`config.mk`:
```
export PLATFORM = ihp-sg13g2
export DESIGN_NAME = gb_alu_addsub_pipe
export DESIGN_NICKNAME = d
export VERILOG_FILES = /design/src/rtl/gb_alu_pkg.sv /design/src/rtl/gb_alu_cla_seg.sv /design/src/rtl/gb_alu_addsub_pipe.sv
export SDC_FILE = /design/constraint.sdc
export NUM_CORES = 1
export LEC_CHECK = 0
export BUFFER_PORTS_ARGS = -buffer_cell sg13g2_buf_2
export CAP_MARGIN = 20
export CORE_MARGIN = 24
export CORE_UTILIZATION = 40
export DETAILED_ROUTE_END_ITERATION = 12
export PLACE_DENSITY_LB_ADDON = 0.12
export SYNTH_ARGS = -nofsm -noshare
export SYNTH_HDL_FRONTEND = slang
export SYNTH_SLANG_ARGS = --single-unit
```
`constraint.sdc`:
```
create_clock -name i_clk -period 3.7 [get_ports i_clk]
set_clock_uncertainty 0.15 [all_clocks]
set_input_delay 0.555 -clock i_clk [delete_from_list [all_inputs] [get_ports i_clk]]
set_output_delay 0.555 -clock i_clk [all_outputs]
set_load 0.005 [all_outputs]
```
`src/rtl/gb_alu_pkg.sv`:
```
// gb_alu_pkg -- shared types, parameter limits and the 4-bit CLA slice
// used by the pipelined add/sub ALU.
//   flags_t : result flag bundle {z, sub, hc, c}
//   cla4()  : 4-bit carry-lookahead slice, returns {carry_out, sum[3:0]}
package gb_alu_pkg;

  localparam int WIDTH_MIN  = 8;
  localparam int WIDTH_MAX  = 64;
  localparam int STAGES_MIN = 1;
  localparam int STAGES_MAX = 4;
  localparam int SLICE_W    = 4;

  typedef struct packed {
    logic z;
    logic sub;
    logic hc;
    logic c;
  } flags_t;

  // Flat two-level lookahead: every carry is a function of g/p and ci only.
  function automatic logic [4:0] cla4(input logic [3:0] a, input logic [3:0] b, input logic ci);
    logic [3:0] g;
    logic [3:0] p;
    logic [4:0] c;
    g    = a & b;
    p    = a ^ b;
    c[0] = ci;
    c[1] = g[0] | (p[0] & c[0]);
    c[2] = g[1] | (p[1] & g[0]) | (p[1] & p[0] & c[0]);
    c[3] = g[2] | (p[2] & g[1]) | (p[2] & p[1] & g[0]) | (p[2] & p[1] & p[0] & c[0]);
    c[4] = g[3] | (p[3] & g[2]) | (p[3] & p[2] & g[1]) | (p[3] & p[2] & p[1] & g[0])
         | (p[3] & p[2] & p[1] & p[0] & c[0]);
    return {c[4], p ^ c[3:0]};
  endfunction

endpackage

```
`src/rtl/gb_alu_cla_seg.sv`:
```
// gb_alu_cla_seg -- combinational SEG_W-bit adder segment built from 4-bit
// CLA slices.
//   a, b : segment operands (b already conditioned for subtract)
//   ci   : carry into the segment
//   s    : segment sum
//   co   : carry out of the segment
//   c4   : carry out of the lowest 4-bit slice (half carry source)
module gb_alu_cla_seg
  import gb_alu_pkg::*;
#(
  parameter int SEG_W = 8
) (
  input  logic [SEG_W-1:0] a,
  input  logic [SEG_W-1:0] b,
  input  logic             ci,
  output logic [SEG_W-1:0] s,
  output logic             co,
  output logic             c4
);

  localparam int NSL = SEG_W / SLICE_W;

  logic [NSL:0] carry;

  assign carry[0] = ci;

  genvar gi;
  generate
    for (gi = 0; gi < NSL; gi++) begin : g_slice
      logic [4:0] slice_res;
      assign slice_res                = cla4(a[gi*SLICE_W +: SLICE_W], b[gi*SLICE_W +: SLICE_W], carry[gi]);
      assign s[gi*SLICE_W +: SLICE_W] = slice_res[3:0];
      assign carry[gi+1]              = slice_res[4];
    end
  endgenerate

  assign co = carry[NSL];
  assign c4 = carry[1];

endmodule

```
`src/rtl/gb_alu_addsub_pipe.sv`:
```
// gb_alu_addsub_pipe -- pipelined WIDTH-bit add/subtract with valid/ready
// handshake on both sides. Stage k adds operand segment k; the segment carry
// and the untouched upper operand bits travel with the beat to stage k+1.
//   i_clk, i_rst      : clock, asynchronous active-high reset
//   i_valid, o_ready  : input handshake
//   i_a, i_b, i_c     : operands and carry/borrow in
//   i_sub             : 0 = a+b+c, 1 = a-b-c
//   o_valid, i_ready  : output handshake
//   o_s               : result (mod 2^WIDTH)
//   o_c, o_hc         : carry/borrow out of MSB and of bit 3
//   o_z, o_v          : zero and signed overflow
module gb_alu_addsub_pipe
  import gb_alu_pkg::*;
#(
  parameter int WIDTH  = 16,
  parameter int STAGES = 2
) (
  input  logic             i_clk,
  input  logic             i_rst,
  input  logic             i_valid,
  output logic             o_ready,
  input  logic [WIDTH-1:0] i_a,
  input  logic [WIDTH-1:0] i_b,
  input  logic             i_c,
  input  logic             i_sub,
  output logic             o_valid,
  input  logic             i_ready,
  output logic [WIDTH-1:0] o_s,
  output logic             o_c,
  output logic             o_hc,
  output logic             o_z,
  output logic             o_v
);

  localparam int SEG_W = WIDTH / STAGES;
  localparam int LAST  = STAGES - 1;

  generate
    if (WIDTH < WIDTH_MIN || WIDTH > WIDTH_MAX || (WIDTH % SLICE_W) != 0 ||
        STAGES < STAGES_MIN || STAGES > STAGES_MAX || (WIDTH % STAGES) != 0 ||
        ((WIDTH / STAGES) % SLICE_W) != 0) begin : g_bad_params
      $error("gb_alu_addsub_pipe: illegal WIDTH/STAGES combination");
    end
  endgenerate

  // Per-stage registers; b_reg holds b' (already inverted in sub mode), carries are raw.
  logic [STAGES-1:0]            valid_reg, c_reg, hc_reg, sub_reg;
  logic [STAGES-1:0][WIDTH-1:0] a_reg, b_reg, s_reg;

  // Per-stage inputs (from ports or previous stage) and computed next values.
  logic [STAGES-1:0]            vld_in, cin, hc_in, sub_in, c_next, hc_next, c4;
  logic [STAGES-1:0]            load, unload;
  logic [STAGES-1:0][WIDTH-1:0] a_in, b_in, s_in, s_next;

  genvar gi;
  generate
    for (gi = 0; gi < STAGES; gi++) begin : g_stage
      logic [SEG_W-1:0] seg_s;
      logic [WIDTH-1:0] sum_merge;

      if (gi == 0) begin : g_head
        // Subtract as a + ~b + ~c so the adder never changes.
        assign vld_in[gi] = i_valid;
        assign a_in[gi]   = i_a;
        assign b_in[gi]   = i_sub ? ~i_b : i_b;
        assign cin[gi]    = i_c ^ i_sub;
        assign s_in[gi]   = '0;
        assign hc_in[gi]  = 1'b0;
        assign sub_in[gi] = i_sub;
      end else begin : g_body
        assign vld_in[gi] = valid_reg[gi-1];
        assign a_in[gi]   = a_reg[gi-1];
        assign b_in[gi]   = b_reg[gi-1];
        assign cin[gi]    = c_reg[gi-1];
        assign s_in[gi]   = s_reg[gi-1];
        assign hc_in[gi]  = hc_reg[gi-1];
        assign sub_in[gi] = sub_reg[gi-1];
      end

      // A stage empties when its beat moves on; it loads when empty or emptying.
      if (gi == LAST) begin : g_tail
        assign unload[gi] = valid_reg[gi] & i_ready;
      end else begin : g_mid
        assign unload[gi] = valid_reg[gi] & load[gi+1];
      end
      assign load[gi] = ~valid_reg[gi] | unload[gi];

      gb_alu_cla_seg #(
        .SEG_W(SEG_W)
      ) u_seg (
        .a (a_in[gi][gi*SEG_W +: SEG_W]),
        .b (b_in[gi][gi*SEG_W +: SEG_W]),
        .ci(cin[gi]),
        .s (seg_s),
        .co(c_next[gi]),
        .c4(c4[gi])
      );

      always_comb begin
        sum_merge                     = s_in[gi];
        sum_merge[gi*SEG_W +: SEG_W]  = seg_s;
      end
      assign s_next[gi] = sum_merge;

      // Bit 3 always lives in segment 0; later stages just forward it.
      assign hc_next[gi] = (gi == 0) ? c4[gi] : hc_in[gi];
    end
  endgenerate

  always_ff @(posedge i_clk or posedge i_rst) begin
    if (i_rst) begin
      valid_reg <= '0;
      c_reg     <= '0;
      hc_reg    <= '0;
      sub_reg   <= '0;
      a_reg     <= '0;
      b_reg     <= '0;
      s_reg     <= '0;
    end else begin
      for (int k = 0; k < STAGES; k++) begin
        if (load[k]) begin
          valid_reg[k] <= vld_in[k];
          if (vld_in[k]) begin
            a_reg[k]   <= a_in[k];
            b_reg[k]   <= b_in[k];
            s_reg[k]   <= s_next[k];
            c_reg[k]   <= c_next[k];
            hc_reg[k]  <= hc_next[k];
            sub_reg[k] <= sub_in[k];
          end
        end
      end
    end
  end

  // Borrow semantics in sub mode: report inverted raw carries.
  flags_t flags;
  assign flags = '{z:   ~|s_reg[LAST],
                   sub: sub_reg[LAST],
                   hc:  hc_reg[LAST] ^ sub_reg[LAST],
                   c:   c_reg[LAST] ^ sub_reg[LAST]};

  assign o_ready = load[0];
  assign o_valid = valid_reg[LAST];
  assign o_s     = s_reg[LAST];
  assign o_c     = flags.c;
  assign o_hc    = flags.hc;
  assign o_z     = flags.z;
  assign o_v     = (a_reg[LAST][WIDTH-1] == b_reg[LAST][WIDTH-1]) &
                   (s_reg[LAST][WIDTH-1] != a_reg[LAST][WIDTH-1]);

  // Operand bits below the active segment and unused slice carries are dead by design.
  logic unused_bits;
  assign unused_bits = ^{a_reg, b_reg, s_reg, hc_in, c4, flags.sub};

endmodule

```
==> results of run 1 <==
## cells by family after synthesis
logic type | Yosys count | share of synthesized area (%)
mux | 22 | 7.453
simple gates | 111 | 17.34
compound gates | 75 | 14.29
xor+xnor | 46 | 12.47
buf+inv | 20 | 2.710
flops | 50 | 45.73
## worst max-delay path, stage by stage
cell and delay (ps):
buf_2 90, a22oi_1 70, a21oi_1 120, a22oi_1 160
a221oi_1 360, a21oi_1 190, a21o_1 170, xnor2_1 100
o21ai_1 70
## cell type report
type                            count  area (sq um)  share of cell area (%)
Timing Repair Buffer               79         680.4                   11.13
Multi-Input combinational cell    254          2762                   45.19
Sequential cell                    50          2449                   40.08
Inverter                           10         56.25                  0.9204
Clock inverter                      6         32.66                  0.5344
Clock buffer                        9         130.6                   2.138
## worst paths after layout
kind	end	slack [ps]	startpoint
worst max register to register	o_s[15]$_DFFE_PP0P_	2170	valid_reg[1]$_DFFE_PP0P_
worst max-delay path	g_stage[1].sum_merge[7]$_DFFE_PP0P_	1780	i_a[0]
min in group asynchronous	a_in[25]$_DFFE_PP0P_	450	i_rst
worst min register to register	g_stage[1].sum_merge[2]$_DFFE_PP0P_	130	g_stage[1].sum_merge[2]$_DFFE_PP0P_
worst min-delay path	g_stage[1].sum_merge[2]$_DFFE_PP0P_	130	g_stage[1].sum_merge[2]$_DFFE_PP0P_
max in group asynchronous	b_reg[31]$_DFFE_PP0P_	2250	i_rst
## cells in the final DEF (no fill, tap or decap)
cell       n
mux2_1    22
or3_1      1
xor2_1    15
a221oi_1   6
nand2_1   43
nor2b_1    2
or2_1      5
a21o_1    12
and4_1     1
nor4_1     5
and2_1     7
nand3_1   11
nand2b_1  12
o21ai_1   36
or2_2      1
xnor2_1   31
nand4_1    2
inv_1     15
buf_4      9
inv_2      1
buf_1     20
a22oi_1    5
nand3b_1   2
buf_2     59
nor2_1    17
a21oi_1   16
nor3_1     2
dfrbpq_1  50
## metrics by stage
stage | hold WS (ps) | worst slack (ps) | area (sq um) | power (mW)
2_1_floorplan | 112.1 | 1814 | 5356 | 1.203
3_3_place_gp | 120.5 | 1601 | 5948 | 1.362
3_5_place_dp | 126.7 | 1546 | 5948 | 1.370
4_1_cts | 139.7 | 1796 | 6111 | 1.583
5_1_grt | 146.5 | 1560 | 6111 | 1.655
6_report | 133.8 | 1783 | 6111 | 1.564
## routing by layer
metal / global-route usage, % / vias up / wire (um)
Metal5: 0 / - / 0
Metal2: 12.47 / 1040 / 5312
Metal4: 0 / 0 / 82
Metal1: - / 1316 / -
Metal3: 9.057 / 17 / 4832
## report_power, final
group / internal (mW) / switching, mW
clock: 0.0945 / 0.120
combinational: 0.191 / 0.161
sequential: 0.912 / 0.0861
==> metrics.txt, run 1 <==
total negative slack 0 ps; Starting Density 42.24%; initial antenna violation count 0; first-pass GRT wire length 16.01 mm; Slew Viols, Final 0; H-tree Lvls 3; Slew @ Worst Pin 344.1 ps; Power Density 256.0 nW/um^2; Final min period 1917 ps; vias per inst 5.816; Boundary Pins 60; max-fanout violation count 0; vias in the first global route 2,553; full die area 26,800 sq um; Fmax 521.6 MHz; status finished, final reports clean; Synth area leader dfrbpq_1; cell area after synthesis 5356 sq um; DRC Markers 0; critical path peak fanout 6; largest net degree at the start of global routing 9; core area 12,680 sq um; critical path class in2reg; CTS tree built; max FFs per register 16; FF-to-FF path depth 7; post-cts gate resize count 0; Layout Utilization 48.19%; gr usage total 5.294%; Setup crit start kind primary input; # setup viols final 0; VDD IR max 2.146 mV; clock-pin slew on the worst setup and hold paths 50 ps; PortBufs 59; Die Y 163.7 um; static leakage 438.4 nW; top cells by area, synth dfrbpq_1 (46%), xnor2_1 (8.4%), mux2_1 (7.5%), o21ai_1 (6.1%), nand2_1 (5.8%); fill count 768; remaining antenna violation count 0; cts bufs inserted 9; Area Growth Syn to Fin 14.09%; Rel. slew slack 86.28%; number of setup buffers added after CTS 0; top-count cell post-synth dfrbpq_1; Worst EP required 3660 ps; final WL 10.23 mm; hold bufs inserted after CTS 0; Ant. Diodes 0; warnings from Yosys 1; clock buffer depth 2; Mapped Cells 324; floorplan row count 29; final cell count without fillers 408; worst skew pair latency 230 ps; commonest cells in the synthesized netlist dfrbpq_1 (50), nand2_1 (43), o21ai_1 (36); Final Hold Fails 0; Max-cap violations 0; nets@finish 442; estimated wirelength of the detail-placed design 8.222 mm; Synth top area share 45.73%; grt total ovfl 0; Min-Delay Path Class reg2reg; Clock Sink Count 50; Worst EP arrival 1880 ps; initial drt markers 148; Seq cells post-synth 50; Avg WL per Cell 25.07 um; Yosys cell types 27; global placer's final weighted congestion 0.5029; Mapped Avg Cell Area 16.53 sq um; syn nets 362; CTS root buf buf_4; endpoint class of the critical path flip-flop; n_taps 0; hold depth 2; register area share after synthesis 45.73%; RSZ-0062 raised after global routing no; Placed Instances 393; Top FF cell, synth dfrbpq_1; vias 2,373; Die X 163.7 um; DR pass1 iterations 4; final worst-path cycle share 51.82%; layout cell share with drive strength beyond 1 17.16%
(Power assumes the default switching activity.)
==> inputs of run 2 (changes only) <==
- clock period: 3.7 -> 1.8 ns (I/O delays scaled with it)
==> run 2 against run 1 <==
Utilization rose by 0.52 points. Combinational power is 110% higher. Wire length decreased by 1.0%. Sequential power rose by 110%. Critical endpoint is now o_s[14]$_DFFE_PP0P_. Largest power group unchanged. Highest routed layer is now Metal5.
==> metrics.txt, run 2 (synthesis gave the netlist of run 1 again) <==
status finished, final reports clean (unchanged); Rel. slew slack 90.51% (was 86.28%); Power Total 3.216 mW (was 1.564 mW); floorplan row count 29 (unchanged); Layout Utilization 48.71% (was 48.19%); first-pass GRT wire length 15.83 mm (was 16.01 mm); max-fanout violation count 0 (unchanged); cts bufs inserted 9 (unchanged); final worst-path cycle share 82.81%; endpoint class of the critical path flip-flop (unchanged); nets@finish 449 (was 442); post-cts gate resize count 0 (unchanged); fill count 780 (was 768); Min-Delay Path Class in2reg (was reg2reg); Fmax 670.9 MHz; leading cell type in the layout, fill and taps excluded buf_2 (unchanged); critical path peak fanout 4 (was 6); static leakage 431.3 nW (was 438.4 nW); H-tree Lvls 3 (unchanged); Die X 163.7 um (unchanged); RSZ-0062 raised after global routing no (unchanged); Worst EP arrival 1450 ps (was 1880 ps); hold bufs inserted after CTS 0 (unchanged); final WL 10.12 mm (was 10.23 mm); Starting Density 42.24% (unchanged); estimated wirelength of the detail-placed design 8.273 mm (was 8.222 mm); n_taps 0 (unchanged); vias in the first global route 2,560 (was 2,553); critical path class reg2reg (was in2reg); total negative slack 0 ps (unchanged); # setup viols final 0 (unchanged); most frequent cells in the layout buf_2 (63), dfrbpq_1 (50), nand2_1 (43), o21ai_1 (36), xnor2_1 (31) (was buf_2 (59), dfrbpq_1 (50), nand2_1 (43), o21ai_1 (36), xnor2_1 (31)); clock-pin slew on the worst setup and hold paths 50 ps (about the same); Avg WL per Cell 24.39 um (was 25.07 um); max FFs per register 16 (unchanged); Slew Viols, Final 0 (unchanged); global placer's final weighted congestion 0.4982 (was 0.5029); Slew @ Worst Pin 237.9 ps (was 344.1 ps); register area 2449 sq um (unchanged); vias per inst 5.761 (was 5.816); Setup crit start kind flip-flop (was primary input); gr usage total 5.215% (was 5.294%); Die Y 163.7 um (unchanged); multi-input logic area 2762 sq um (unchanged); PortBufs 59 (unchanged); full die area 26,800 sq um (unchanged); Clock Sink Count 50 (unchanged); Boundary Pins 60 (unchanged); vias 2,391 (was 2,373); grt total ovfl 0 (unchanged); Max-cap violations 0 (unchanged); Ant. Diodes 0 (unchanged); layout cell share with drive strength beyond 1 18.07% (was 17.16%); Power Density 520.8 nW/um^2 (was 256.0 nW/um^2); worst skew pair latency 230 ps (about the same); remaining antenna violation count 0 (unchanged); CTS tree built (unchanged); initial antenna violation count 0 (unchanged); Worst EP required 1760 ps (was 3660 ps); Final min period 1491 ps; Area Growth Syn to Fin 15.31% (was 14.09%); DR pass1 iterations 4 (unchanged); clock buffer depth 2 (unchanged); VDD IR max 11.88 mV (was 2.146 mV); largest net degree at the start of global routing 9 (unchanged); number of setup buffers added after CTS 0 (unchanged); core area 12,680 sq um (unchanged); Final Hold Fails 0 (unchanged); initial drt markers 96 (was 148); CTS root buf buf_4 (unchanged); DRC Markers 0 (unchanged)
run 2: cell count changes in the layout (fill, tap and decap cells not counted), sizes merged:
cell	change
buf	+7
run 2: cell type report:
cell class	count	share of cell area, %
inverter	10	0.9107
multi-input combinational	254	44.71
clock buffer	9	2.115
timing repair buffer	86	12.07
sequential	50	39.66
clock inverter	6	0.5288
run 2: path summary, 6_finish.rpt:
kind / slack (ps) / cells after the start / start / to
worst max-delay path: 310 / 8 / a_in[24]$_DFFE_PP0P_ / o_s[14]$_DFFE_PP0P_
min in group asynchronous: 260 / 2 / i_rst / b_in[27]$_DFFE_PP0P_
worst min register to register: 140 / 2 / g_stage[1].sum_merge[6]$_DFFE_PP0P_ / g_stage[1].sum_merge[6]$_DFFE_PP0P_
worst max register to register: 310 / 8 / a_in[24]$_DFFE_PP0P_ / o_s[14]$_DFFE_PP0P_
worst min-delay path: 50 / 2 / i_valid / valid_reg[0]$_DFFE_PP0P_
max in group asynchronous: 840 / 4 / i_rst / o_s[4]$_DFFE_PP0P_
run 2: critical path: stages (launching register included):
cell,delay [ps]
dfrbpq_1,210
o21ai_1,130
a21oi_1,90
a21oi_1,110
a21o_1,180
a22oi_1,130
or2_1,180
xnor2_1,110
o21ai_1,80
run 2: power by group:
group	switching, mW	internal (mW)
combinational	0.332	0.397
sequential	0.174	1.87
clock	0.245	0.194
run 2: per-stage QoR:
step	hold WS (ps)	std cells	setup slack [ps]	area, sq um
6_report	54.19	415	309.4	6176
5_1_grt	45.43	415	171.3	6176
4_1_cts	48.46	415	304.9	6176
3_5_place_dp	127.6	400	68.13	6013
3_3_place_gp	121.0	400	110.2	6013
2_1_floorplan	112.1	324	199.3	5356
run 2: layer usage:
metal   routed length [um]  vias up  track usage, %
Metal5                   1        -               0
Metal4                 125        2          0.2206
Metal3                4891       17           9.031
Metal2                5103     1041           11.93
Metal1                   -     1331               -
==> inputs of run 3 (changes only) <==
- clock period: 1.8 -> 1.5 ns (I/O delays scaled with it)
==> run 3 against run 2 <==
First-iteration DRC count shrank 3.1%. Global-route usage grew 0.12 points. Register-to-register slack lost 210 ps. Die area is the same. Clock-buffer cell count is the same. Critical path type unchanged. Critical endpoint is now c_reg[1]$_DFFE_PP0P_.
==> metrics.txt, run 3 (synthesis gave the netlist of run 1 again) <==
Gate power share 23.7% (was 22.7%); full die area 26,800 sq um (unchanged); Worst EP required 1470 ps (was 1760 ps); Clock Sink Count 50 (unchanged); status finished, final reports clean (unchanged); PortBufs 59 (unchanged); Worst EP arrival 1370 ps (was 1450 ps); static leakage 415.5 nW (was 431.3 nW); grt total ovfl 0 (unchanged); max-fanout violation count 0 (unchanged); Final Hold Fails 0 (unchanged); Layout Utilization 51.04% (was 48.71%); final WL 10.44 mm (was 10.12 mm); share of total power in the clock network 13.4% (was 13.7%); floorplan row count 29 (unchanged); critical path class reg2reg (unchanged); fill count 771 (was 780); core area 12,680 sq um (unchanged); vias in the first global route 2,657 (was 2,560); cts bufs inserted 9 (unchanged); clock buffer depth 2 (unchanged); worst skew pair latency 230 ps (about the same); Min-Delay Path Class in2reg (unchanged); Metal2 Wirelength 5.300 mm (was 5.103 mm); Area Growth Syn to Fin 20.83% (was 15.31%); gr usage total 5.331% (was 5.215%); estimated wirelength of the detail-placed design 8.573 mm (was 8.273 mm); routed wl Metal3 5.104 mm (was 4.891 mm); final hold slack 17.78 ps (was 54.19 ps); pre-CTS setup slack -201.6 ps (was 68.13 ps); global placer's final weighted congestion 0.5193 (was 0.4982); RSZ-0062 raised after global routing yes (was no); Slew Viols, Final 0 (unchanged); Rel. slew slack 89.31% (was 90.51%); endpoint class of the critical path flip-flop (unchanged); leading cell type in the layout, fill and taps excluded buf_2 (unchanged); Switching Fraction 23.31% (was 23.32%); Setup crit start kind flip-flop (unchanged); Placed Instances 424 (was 400); # setup viols final 0 (unchanged); nets@finish 480 (was 449); H-tree Lvls 3 (unchanged); vias 2,518 (was 2,391); DRC Markers 0 (unchanged); total negative slack 0 ps (unchanged); Seq pwr share 63.0% (was 63.7%); final worst-path cycle share 93.51% (was 82.81%); VDD IR max 8.130 mV (was 11.88 mV); Fmax 713.0 MHz (was 670.9 MHz); max FFs per register 16 (unchanged); vias per inst 5.646 (was 5.761); highest routed layer Metal4 (was Metal5); n_taps 0 (unchanged); Slew @ Worst Pin 268.1 ps (was 237.9 ps); layout cell share with drive strength beyond 1 20.18% (was 18.07%); Die Y 163.7 um (unchanged); Die X 163.7 um (unchanged); clock-pin slew on the worst setup and hold paths 50 ps (about the same); Power Density 604.1 nW/um^2 (was 520.8 nW/um^2); Avg WL per Cell 23.42 um (was 24.39 um); initial drt markers 93 (was 96); CTS root buf buf_4 (unchanged); final cell count without fillers 446 (was 415); remaining antenna violation count 0 (unchanged); CTS tree built (unchanged); Starting Density 42.24% (unchanged); largest net degree at the start of global routing 9 (unchanged); initial antenna violation count 0 (unchanged); Sw Pwr 911.2 uW (was 750.1 uW); Metal4 WL 39 um (was 125 um); most frequent cells in the layout buf_2 (70), dfrbpq_1 (48), buf_1 (44), nand2_1 (42), o21ai_1 (36) (was buf_2 (63), dfrbpq_1 (50), nand2_1 (43), o21ai_1 (36), xnor2_1 (31)); Final min period 1403 ps (was 1491 ps); Boundary Pins 60 (unchanged); final worst-path setup slack 97.41 ps (was 309.4 ps); Ant. Diodes 0 (unchanged); critical path peak fanout 3 (was 4); r2r setup slk 100 ps (was 310 ps); Pint 2.998 mW (was 2.466 mW); Max-cap violations 0 (unchanged); DR pass1 iterations 4 (unchanged); first-pass GRT wire length 16.21 mm (was 15.83 mm)
==> run 3: critical path, stage by stage, from the launching register on <==
cell and delay, ps:
dfrbpq_2 210, buf_1 110, nand2_2 80, a21oi_2 80, a21oi_2 40, a21o_1 140, a22oi_1 150, nor3_2 60
o21ai_1 140, a21o_1 140
==> run 3: path summary, 6_finish.rpt <==
check / startpoint / endpoint / depth (start not counted)
worst max-delay path: a_in[24]$_DFFE_PP0P_ / c_reg[1]$_DFFE_PP0P_ / 9
worst min-delay path: i_valid / valid_reg[0]$_DFFE_PP0P_ / 2
worst max register to register: a_in[24]$_DFFE_PP0P_ / c_reg[1]$_DFFE_PP0P_ / 9
worst min register to register: g_stage[1].sum_merge[0]$_DFFE_PP0P_ / g_stage[1].sum_merge[0]$_DFFE_PP0P_ / 2
max in group asynchronous: i_rst / a_in[30]$_DFFE_PP0P_ / 4
min in group asynchronous: i_rst / o_s[2]$_DFFE_PP0P_ / 3
==> run 3: area by class of cell <==
class | instances | area (sq um) | area share, %
clock inverter | 6 | 32.66 | 0.5046
inverter | 10 | 56.25 | 0.8691
timing repair buffer | 117 | 1016 | 15.70
sequential | 50 | 2453 | 37.90
multi-input combinational | 254 | 2783 | 43.01
clock buffer | 9 | 130.6 | 2.019
==> run 3: routing by layer <==
layer,track usage [%],vias up
Metal1,-,1396
Metal2,12.17,1105
Metal3,9.426,17
Metal4,0,0
Metal5,0,-
==> run 3: power groups by stage <==
stage,logic (mW),registers [mW],clock network (mW)
finish,0.925,2.46,0.523
global route,1.04,2.51,0.596
CTS,0.921,2.47,0.542
detailed placement,0.918,2.49,0
global placement,0.905,2.49,0
floorplan,0.553,2.42,0
==> run 3: timing repair <==
action                     in CTS  in global routing
hold buffers                    0                  0
setup buffers                   0                  7
gates resized for setup         0                  6
setup endpoints to repair       0                  8
==> run 3: through the flow <==
stage	total power, mW	area (sq um)
finish	3.910	6472
global route	4.141	6472
CTS	3.936	6394
detailed placement	3.413	6231
global placement	3.395	6231
floorplan	2.968	5356
